==> config.mk <==
export PLATFORM = ihp-sg13g2
export DESIGN_NAME = bus_arbiter_flat
export DESIGN_NICKNAME = d
export VERILOG_FILES = /design/src/rtl/bus_arbiter_if.sv /design/src/rtl/bus_arbiter.sv /design/src/flat_wrapper.sv
export SDC_FILE = /design/constraint.sdc
export NUM_CORES = 1
export LEC_CHECK = 0
export BUFFER_PORTS_ARGS = -buffer_cell sg13g2_buf_2
export CORE_MARGIN = 24
export CORE_UTILIZATION = 60
export DETAILED_ROUTE_END_ITERATION = 8
export PLACE_DENSITY = 0.83
export REMOVE_ABC_BUFFERS = 1
export SETUP_SLACK_MARGIN = 0.4
export SYNTH_ARGS = -nofsm -noshare
export SYNTH_HDL_FRONTEND = slang
export SYNTH_SLANG_ARGS = --single-unit
==> constraint.sdc <==
create_clock -name CLK -period 4.8 [get_ports CLK]
set_clock_uncertainty 0.05 [all_clocks]
set_input_delay 0.24 -clock CLK [delete_from_list [all_inputs] [get_ports CLK]]
set_output_delay 0.24 -clock CLK [all_outputs]
set_load 0.02 [all_outputs]
==> src/rtl/bus_arbiter_if.sv <==
// bus_arbiter_if: request/grant bundle between bus masters and bus_arbiter.
// The URGENT/URGENT_ID signals exist only when BUS_ARB_URGENT_EN is defined.
interface bus_arbiter_if #(parameter int CNT_W = 5);
  logic [7:0]       REQ;
  logic [7:0]       GNT;
  logic [2:0]       SEL;
  logic             BUS_VALID;
  logic [CNT_W-1:0] HOLD_CNT;
`ifdef BUS_ARB_URGENT_EN
  logic             URGENT;
  logic [2:0]       URGENT_ID;
  modport master (output REQ, URGENT, URGENT_ID, input GNT, SEL, BUS_VALID, HOLD_CNT);
  modport slave  (input REQ, URGENT, URGENT_ID, output GNT, SEL, BUS_VALID, HOLD_CNT);
`else
  modport master (output REQ, input GNT, SEL, BUS_VALID, HOLD_CNT);
  modport slave  (input REQ, output GNT, SEL, BUS_VALID, HOLD_CNT);
`endif
endinterface

==> src/rtl/bus_arbiter.sv <==
// bus_arbiter: 8-master round-robin arbiter with tenure limit and bubble-free handover.
// Optional BUS_ARB_URGENT_EN adds URGENT/URGENT_ID preemption.
module bus_arbiter #(
  parameter int N_REQ    = 8,
  parameter int MAX_HOLD = 16,
  parameter int CNT_W    = 5
) (
  input logic CLK,
  input logic RST,
  bus_arbiter_if.slave bus
);
  typedef enum logic {IDLE, OWNED} state_t;
  state_t           state_q, state_d;
  logic [N_REQ-1:0] gnt_q, gnt_d;
  logic [2:0]       sel_q, sel_d, last_q, last_d, win, pick;
  logic             valid_q, valid_d, expired, sat, take;
  logic [CNT_W-1:0] hold_q, hold_d;
  // Scanning from offset 8 down to 1 leaves the nearest requester after LAST; the owner itself comes last.
  always_comb begin
    win = last_q;
    for (int i = 8; i >= 1; i--)
      win = bus.REQ[3'(last_q + 3'(i))] ? 3'(last_q + 3'(i)) : win;
  end
  assign expired = (MAX_HOLD != 0) && (hold_q == CNT_W'(MAX_HOLD - 1));
  assign sat     = (MAX_HOLD != 0) ? (hold_q == CNT_W'(MAX_HOLD)) : &hold_q;
`ifdef BUS_ARB_URGENT_EN
  logic urg;
  assign urg  = bus.URGENT && bus.REQ[bus.URGENT_ID];
  assign pick = urg ? bus.URGENT_ID : win;
  assign take = urg || state_q == IDLE || !bus.REQ[sel_q] || expired;
`else
  assign pick = win;
  assign take = state_q == IDLE || !bus.REQ[sel_q] || expired;
`endif
  always_comb begin
    state_d = state_q;
    gnt_d   = gnt_q;
    sel_d   = sel_q;
    valid_d = valid_q;
    last_d  = last_q;
    hold_d  = (state_q == OWNED && !sat) ? hold_q + 1'b1 : hold_q;
    if (take && |bus.REQ) begin
      state_d = OWNED;
      gnt_d   = N_REQ'(1) << pick;
      sel_d   = pick;
      valid_d = 1'b1;
      last_d  = pick;
      hold_d  = '0;
    end else if (take) begin
      state_d = IDLE;
      gnt_d   = '0;
      valid_d = 1'b0;
      hold_d  = '0;
    end
  end
  always_ff @(posedge CLK or posedge RST) begin
    if (RST) begin
      state_q <= IDLE;
      gnt_q   <= '0;
      sel_q   <= '0;
      valid_q <= 1'b0;
      last_q  <= 3'd7;
      hold_q  <= '0;
    end else begin
      state_q <= state_d;
      gnt_q   <= gnt_d;
      sel_q   <= sel_d;
      valid_q <= valid_d;
      last_q  <= last_d;
      hold_q  <= hold_d;
    end
  end
  assign bus.GNT       = gnt_q;
  assign bus.SEL       = sel_q;
  assign bus.BUS_VALID = valid_q;
  assign bus.HOLD_CNT  = hold_q;
endmodule

==> src/flat_wrapper.sv <==
// flat-port wrapper written by rule: the top's interface ports become plain ports
module bus_arbiter_flat 
#(
  parameter int N_REQ    = 8,
  parameter int MAX_HOLD = 16,
  parameter int CNT_W    = 5
)
  (CLK, RST, bus_REQ, bus_GNT, bus_SEL, bus_BUS_VALID, bus_HOLD_CNT);
  bus_arbiter_if #(.CNT_W(CNT_W)) bus_i ();
  input logic CLK;
  input logic RST;
  input wire logic [$bits(bus_i.REQ)-1:0] bus_REQ;
  output wire logic [$bits(bus_i.GNT)-1:0] bus_GNT;
  output wire logic [$bits(bus_i.SEL)-1:0] bus_SEL;
  output wire logic [$bits(bus_i.BUS_VALID)-1:0] bus_BUS_VALID;
  output wire logic [$bits(bus_i.HOLD_CNT)-1:0] bus_HOLD_CNT;
  assign bus_i.REQ = bus_REQ;
  assign bus_GNT = bus_i.GNT;
  assign bus_SEL = bus_i.SEL;
  assign bus_BUS_VALID = bus_i.BUS_VALID;
  assign bus_HOLD_CNT = bus_i.HOLD_CNT;
  bus_arbiter #(.N_REQ(N_REQ), .MAX_HOLD(MAX_HOLD), .CNT_W(CNT_W)) u_core (.CLK(CLK), .RST(RST), .bus(bus_i));
endmodule
# ---- Yosys cells after proc, flatten, opt, wreduce, memory -nomap -nowiden
# Index checks and enable logic that the tools add are counted.
dict set report totals {
  register_bits 20
  output_inout_bits 17
}
dict set report op_classes {
  n_addsub 8
  n_lt_le_gt_ge 8
  eq_ne 2
  shifts 1
  mux 30
  bitwise 1
  reduce_logical 9
}
# operator count
set op_table {}
lappend op_table {{< comparator 3 x 4 -> 1 bit, second input constant} 8}
lappend op_table {{binary-select mux 1 bit (select 3 bit)} 8}
lappend op_table {{2-to-1 mux 3 bit} 7}
lappend op_table {{2-to-1 mux 8 bit} 2}
lappend op_table {{2-to-1 mux 5 bit} 3}
lappend op_table {{adder 3 bit, second input constant} 4}
lappend op_table {{2-to-1 mux 1 bit} 10}
lappend op_table {{OR reduction 8 bit} 1}
lappend op_table {{<< shifter 1 x 3 -> 8 bit, first input constant} 1}
lappend op_table {{adder 3 x 2 -> 3 bit, second input constant} 2}
lappend op_table {{adder 5 x 1 -> 5 bit, second input constant} 1}
lappend op_table {{== test 5 x 4 -> 1 bit, second input constant} 1}
lappend op_table {{== test 5 bit, second input constant} 1}
lappend op_table {{adder 3 x 1 -> 3 bit, second input constant} 1}
lappend op_table {{nonzero test 3 bit} 1}
lappend op_table {{logical AND 1 bit} 2}
lappend op_table {{zero test 1 bit} 2}
lappend op_table {{logical OR 1 bit} 2}
lappend op_table {{nonzero test 2 bit} 1}
lappend op_table {{NOT 1 bit} 1}

# ---- Longest topological paths before layout
# Gate-level depths: netlist of run 1.
dict set report logic_depth {
  ltp_word 12
  mapped_depth 11
  ltp_nobuf 8
}

# ---- Least setup slack after synthesis of run 1
# No wires, ideal clock.
dict set report synth_path {
  path_type {register to register}
  from {reg u_core.last_q[0]}
  to {reg u_core.gnt_q[2] (netlist: u_core.bus.GNT[2])}
  arrival_ps 1371
  required_time_ps 4622
  slack_ps 3251
  path_stages_with_launch 9
  path_cell_list {dfrbpq_1 -> buf_4 -> mux4_1 -> mux2_2 -> nor3_2 -> a22oi_1 -> a22oi_1 -> xnor2_1 -> o21ai_1}
}
dict set report synth_via {
  elab_chain_len 12
}
# element line_no
set synth_lines {}
lappend synth_lines {{start: declaration} bus_arbiter.sv:15} ;# logic [2:0] sel_q, sel_d, last_q, last_d, win, pick;
lappend synth_lines {{start signal: assignment} bus_arbiter.sv:69} ;# last_q <= last_d;
lappend synth_lines {{adder 3 bit} bus_arbiter.sv:22} ;# win = bus.REQ[3'(last_q + 3'(i))] ? 3'(last_q + 3'(i)) : win;
lappend synth_lines {{binary-select mux 1 bit (select 3 bit)} bus_arbiter.sv:22}
lappend synth_lines {{2-to-1 mux 1 bit (implied by the code)} bus_arbiter.sv:22}
lappend synth_lines {{2-to-1 mux 3 bit (6 in series)} bus_arbiter.sv:22}
lappend synth_lines {{2-to-1 mux 3 bit *} bus_arbiter.sv:22}
lappend synth_lines {{<< shifter 1 x 3 -> 8 bit *} bus_arbiter.sv:44} ;# gnt_d = N_REQ'(1) << pick;
lappend synth_lines {{2-to-1 mux 8 bit *} bus_arbiter.sv:42} ;# if (take && |bus.REQ) begin
lappend synth_lines {{end signal: assignment} bus_arbiter.sv:66} ;# gnt_q <= gnt_d;
lappend synth_lines {{end: declaration} bus_arbiter.sv:14} ;# logic [N_REQ-1:0] gnt_q, gnt_d;
# Mark *: on every way between the ends. The rest lies on a longest branch, timed or not. The select of a mux whose other input is x is not followed.
# A chain may end at the register's enable or synchronous reset.

# ---- Worst setup path after layout of run 1
dict set report layout_path {
  from {reg u_core.last_q[1]}
  to {reg u_core.sel_q[1] (netlist: u_core.bus.SEL[1])}
}
dict set report layout_via {
  elab_chain_len 10
}
# element line_no
set layout_lines {}
lappend layout_lines {{adder 3 bit} bus_arbiter.sv:22}
lappend layout_lines {{binary-select mux 1 bit (select 3 bit)} bus_arbiter.sv:22}
lappend layout_lines {{2-to-1 mux 1 bit (implied by the code)} bus_arbiter.sv:22}
lappend layout_lines {{2-to-1 mux 3 bit (6 in series)} bus_arbiter.sv:22}
lappend layout_lines {{2-to-1 mux 3 bit *} bus_arbiter.sv:22}
lappend layout_lines {{end signal: assignment} bus_arbiter.sv:67} ;# sel_q <= sel_d;
lappend layout_lines {{end: declaration} bus_arbiter.sv:15}
# Marked as above.

==> flow_summary.ini, run 1 <==
[run_status]
status = finished, final reports clean

[global_route]
grt_pass1_vias = 1502
grt_pass1_wl_um = 9720
antenna_found_initial = 0
grt_max_degree = 9
track_usage_pct = 5.88
grt_overflow = 0

[place]
gp_congestion = 0.539
dp_hpwl_um = 4800
place_ws_ps = 2400
port_buffers = 26

[layout]
final_core_util_pct = 67.0
fillerInstances = 248
drive_gt1_share_pct = 19.8
final_common_cell = buf_2
n_antenna_cell = 0
multi_input_area_um2 = 1820
nets = 234
area_growth_pct = 3.64
ff_latch_area_um2 = 980
final_cell_mix = 26 x buf_2, 24 x o21ai_1, 21 x buf_1

[flow_run]
drv_cap = 0

[clocking]
cts_tree = built
cts_buffers = 5
clock_sinks = 20
hold_buffers = 0
cts_root_buffer = buf_4
htree_levels = 2
clk_path_buf_depth = 2
cts.repair.resized = 0
insertion_delay_ps = 190
post-cts-setup-buffers = 0
path_clk_slew_ps = 40

[timing]
finalHoldViolations = 0
setup_violations = 0
fmax_mhz = 406
tightest_slew_ps = 303
fin_ws_ps = 2340
slew-limit-headroom_pct = 87.9
slew_viol_final = 0
finalSetupTns_ps = 0
fin_crit_sh_pct = 51.3
drv_fanout = 0
rsz0062_at_grt = false
period_minus_slack_ps = 2460
holdWs_ps = 237

[floorplanning]
die_x_um = 121
die_h_um = 121
die-area_um2 = 14600
core_um2 = 4930
start_util_pct = 64.7
rows = 18
nWellTaps = 0
design.portCount = 27

[setup_path]
critPathMaxFanout = 8
critPathRequiredTime_ps = 4800
worstSetupStartpointType = register
crit_type = reg2reg
arrival_ps = 2460
end_kind = register

[power_and_ir_drop]
swShare_pct = 38.5
clkPwrFrac_pct = 6.6
leakagePower_nw = 120
power.density_nw_per_um2 = 331
irDropWorstVdd_v = 0.00518
power.internal_mw = 0.672
seqPwrFrac_pct = 32.3
p_comb_share_pct = 61.2
p_switching_mw = 0.421
power.total_mw = 1.09

[drt]
drc_errors = 0
vias = 1524
drt-total-wl_um = 5900
wl_per_cell_um = 26.6
vias_per_cell = 6.86
drtIter0Drc = 115
ant_nets = 0
dr.pass1.iters = 4

[synthesis]
syn_inst = 185
avgSynthCellArea_um2 = 17.2
yosysUniqueCellTypes = 32
ys.flop_type = dfrbpq_1
ys_seq_area_share_pct = 30.7
syn_area_um2 = 3190
synth_seq_cells = 20
yosys_warnings = 1

[hold_path]
worstHoldPathType = reg2reg
## power by group through the flow
stage	sequential [mW]	combinational, mW	clock (mW)
final	0.353	0.669	0.0717
after global routing	0.358	0.731	0.0814
after CTS	0.352	0.663	0.0738
after detailed placement	0.355	0.659	0
after global placement	0.352	0.637	0
after floorplan	0.401	0.464	0
## area by class of cell
| type | count | share of cell area (%) |
|---|---|---|
| inverters | 8 | 1.43 |
| clock buffers | 5 | 2.20 |
| multi-input cells | 142 | 55.0 |
| flip-flops and latches | 20 | 29.6 |
| repair buffers | 47 | 11.7 |
## critical path, cell delays in order, from the launching register on
cell      delay [ps]
dfrbpq_1         280
buf_1            190
buf_1            160
buf_1            210
buf_1            220
mux2_2           220
mux4_1           220
or2_1            120
a22oi_1           90
a22oi_1          140
xnor2_1          290
o21ai_1          150
## cells in the mapped netlist, types with 3 or more instances
library cell / instances / area share [%]
a21oi_1: 5 / 1.4
a221oi_1: 5 / 2.3
a22oi_1: 5 / 1.7
and2_1: 4 / 1.1
buf_4: 4 / 1.8
buf_8: 8 / 5.9
dfrbpq_1: 20 / 31
inv_1: 6 / 1.0
mux2_1: 5 / 2.8
mux2_2: 7 / 4.4
mux4_1: 12 / 14
nand2_1: 19 / 4.3
nand2b_1: 4 / 1.1
nor2_1: 16 / 3.6
nor2b_1: 5 / 1.4
nor3_1: 5 / 1.4
nor4_1: 3 / 1.0
o21ai_1: 24 / 6.8
or2_1: 3 / 0.85
xnor2_1: 8 / 3.6
## layer usage
metal / vias to the layer above / global-route usage (%) / wire [um]
Metal1: 768 / - / -
Metal3: 45 / 8.40 / 2500
Metal2: 711 / 15.9 / 3210
Metal4: 0 / 0.163 / 191
Metal5: - / 0 / 0
## flip-flops by register name, indices dropped and copies added (netlist names)
name / count
u_core.bus.HOLD_CNT: 5
u_core.bus.SEL: 3
u_core.last_q: 3
u_core.state_q: 1
u_core.bus.GNT: 8
## path summary, 6_finish.rpt
check	startpoint	endpoint	slack, ps	cells past startpoint
setup / recovery	u_core.last_q[1]$_DFFE_PP1P_	u_core.bus.SEL[1]$_DFFE_PP0P_	2340	11
hold / removal	u_core.bus.GNT[1]$_DFFE_PP0P_	u_core.bus.GNT[1]$_DFFE_PP0P_	240	2
setup reg to reg	u_core.last_q[1]$_DFFE_PP1P_	u_core.bus.SEL[1]$_DFFE_PP0P_	2340	11
hold reg to reg	u_core.bus.GNT[1]$_DFFE_PP0P_	u_core.bus.GNT[1]$_DFFE_PP0P_	240	2
max in group asynchronous	RST	u_core.bus.HOLD_CNT[3]$_DFFE_PP0P_	4000	3
min in group asynchronous	RST	u_core.last_q[0]$_DFFE_PP1P_	380	2
## stage by stage
step                cells  cell area (um^2)
floorplan             170              2840
global placement      217              3230
detailed placement    217              3230
CTS                   222              3310
global route          222              3310
finish                222              3310
## logic make-up after synthesis
kind of cell	count (synthesis)	share of synthesized area, %
buf+inv	23	12.3
simple gates	68	18.3
xor+xnor	10	4.55
flops	20	30.7
mux	24	21.6
compound gates	40	12.6
No activity file was read; power rests on OpenSTA's default activity.
==> run 2: changes to the inputs <==
Settings changed: ABC_AREA from default to 1, CORE_UTILIZATION 60 to 52, PLACE_DENSITY 0.83 to 0.78.
Clock period 4.8 ns to 2 ns, I/O delays scaled along.
==> flow_summary.ini, run 2 <==
[run_status]
status = finished, final reports clean

[clocking]
insertion_delay_ps = 180
htree_levels = 2
cts_root_buffer = buf_4
cts_tree = built
cts_buffers = 5
clk_path_buf_depth = 2
path_clk_slew_ps = 40
clock_sinks = 20

[floorplanning]
start_util_pct = 56.0
design.portCount = 27
die-area_um2 = 14600
rows = 18
nWellTaps = 0
die_h_um = 121
die_x_um = 121
core_um2 = 4930

[drt]
drt-total-wl_um = 5310
drtIter0Drc = 92
dr_wl_metal4_um = 144
ant_nets = 0
vias = 1531
top_layer = Metal4
dr.pass1.iters = 4
vias_per_cell = 5.45
wl_per_cell_um = 18.9
metal2Wirelength_um = 2780
drc_errors = 0
wl_metal3_um = 2380

[synthesis]
ys.flop_type = dfrbpq_1
syn_inst = 232
ys_seq_area_share_pct = 35.5
avgSynthCellArea_um2 = 11.9
synth-simple-area-share_pct = 43.8
synth.area.mux_share_pct = 0
synth_seq_cells = 20
synth_comb_area_leader = simple AND/OR/NAND/NOR gates
synth_most_common_cell = nand2_1
synthDominantCellAreaShare_pct = 35.5
yosys.area_share.xor_xnor_pct = 2.10
yosys_warnings = 1
ys_top_cells_by_count = 79 x nand2_1, 27 x inv_1, 27 x nor2_1
syn_area_um2 = 2760
synth_compound_area_share_pct = 8.67
synth_area_leader_cell = dfrbpq_1
synth.top_cells.by_area = dfrbpq_1 35%, nand2_1 21%, nor2_1 7.1%, nand3_1 6.2%, inv_1 5.3%
yosysUniqueCellTypes = 26

[setup_path]
cpPeakStageDelay_ps = 250
worstPathCellList = buf_8 > xor2_1 > nand2_1 > o21ai_1 > nor2b_2 > nor2_2 > nand2_1 > nand2_1 > nand2_1 > nand2_1 > nand2_2 > nand2_2 > nand3_1 > nand2_2 > nand3_1 > nand2_1
worstSetupStartpointType = register
critPathMaxFanout = 7
path_buf_inv = 1
cp_common_cell = nand2_1
end_kind = register
reg2reg_depth = 16
critPathRequiredTime_ps = 2010
arrival_ps = 1620
critPathTopFamily = simple AND/OR/NAND/NOR gates
slowest_stage = dfrbpq_2
crit_type = reg2reg
cp.depth = 16

[hold_path]
worstHoldPathType = in2reg
whs_path_depth = 3

[timing]
slew_viol_final = 0
fin_crit_sh_pct = 80.6
fin_ws_ps = 389
rsz0062_at_grt = true
setup_violations = 0
period_minus_slack_ps = 1610
drv_fanout = 0
finalHoldViolations = 0
tightest_slew_ps = 212
finalSetupTns_ps = 0
slew-limit-headroom_pct = 91.5
fmax_mhz = 621

[place]
gp_congestion = 0.475
dp_hpwl_um = 4090
place_ws_ps = 245
port_buffers = 26

[layout]
largest_register_ffs = 8
final_cell_mix = 67 x nand2_1, 26 x inv_1, 26 x buf_2
area_growth_pct = 17.0
drive_gt1_share_pct = 25.3
fillerInstances = 257
final_common_cell = nand2_1
n_antenna_cell = 0
nets = 293

[global_route]
grt_pass1_wl_um = 8080
grt_pass1_vias = 1437
grt_overflow = 0
antenna_found_initial = 0
grt_max_degree = 9
track_usage_pct = 4.86

[flow_run]
drv_cap = 0
[run 2: cell types whose count changed after synthesis, sizes merged, moves of 12 or more]
cell / previous run / this run
mux2: 12 / 0
nor2: 18 / 33
o21ai: 24 / 11
inv: 8 / 28
nand3: 2 / 19
mux4: 12 / 0
nand2: 20 / 83
[run 2: final timing paths]
path | startpoint | to | slack [ps]
min reg2reg | u_core.bus.GNT[0]$_DFFE_PP0P_ | u_core.bus.GNT[0]$_DFFE_PP0P_ | 250
max reg2reg | u_core.last_q[0]$_DFFE_PP1P_ | u_core.bus.GNT[1]$_DFFE_PP0P_ | 390
max in group asynchronous | RST | u_core.bus.GNT[1]$_DFFE_PP0P_ | 1420
min | bus_REQ[7] | u_core.state_q$_DFFE_PP0P_ | 120
max | u_core.last_q[0]$_DFFE_PP1P_ | u_core.bus.GNT[1]$_DFFE_PP0P_ | 390
min in group asynchronous | RST | u_core.bus.HOLD_CNT[3]$_DFFE_PP0P_ | 200
[run 2: through the flow]
stage          cell area [um^2]  hold slack (ps)  std cells  util (%)
5_1_grt                    3230              143        281      65.5
2_1_floorplan              2640              184        228         -
3_5_place_dp               2940              235        263      59.6
4_1_cts                    3120              108        274      63.2
6_report                   3230              118        281      65.5
3_3_place_gp               2940              232        263      59.6
[run 2: kinds of logic after synthesis]
group                     Yosys count
and+or+nand+nor                   151
AOI/OAI and AO/OA                  25
DFF                                20
xor gates and xnor gates            4
buffers and inverters              32
[run 2: final cells by class]
| class | count | area (um^2) | area share (%) |
|---|---|---|---|
| Multi-Input combinational cell | 180 | 1580 | 48.8 |
| Inverter | 28 | 156 | 4.83 |
| Sequential cell | 20 | 983 | 30.4 |
| Timing Repair Buffer | 48 | 443 | 13.7 |
| Clock buffer | 5 | 72.6 | 2.25 |
[run 2: per-layer routing]
metal,up-vias,track usage (%)
Metal5,-,0
Metal4,0,0
Metal3,27,7.82
Metal2,660,12.1
Metal1,844,-
[run 2: timing repair]
action                                  4_1_cts  5_1_grt
setup buffers                                 6        7
resized for setup                            14       16
hold buffers                                  0        0
pin swaps                                     9       17
endpoints found under the setup margin       13       14
[run 2: worst min-delay path, delay by kind of cell]
kind	cells	cell delay, ps
simple gates	2	110
buf+inv	1	60
Power of run 2 is left out: the tool's default activity adds up to more than one toggle a clock period on the data nets, which glitch-free logic cannot reach.
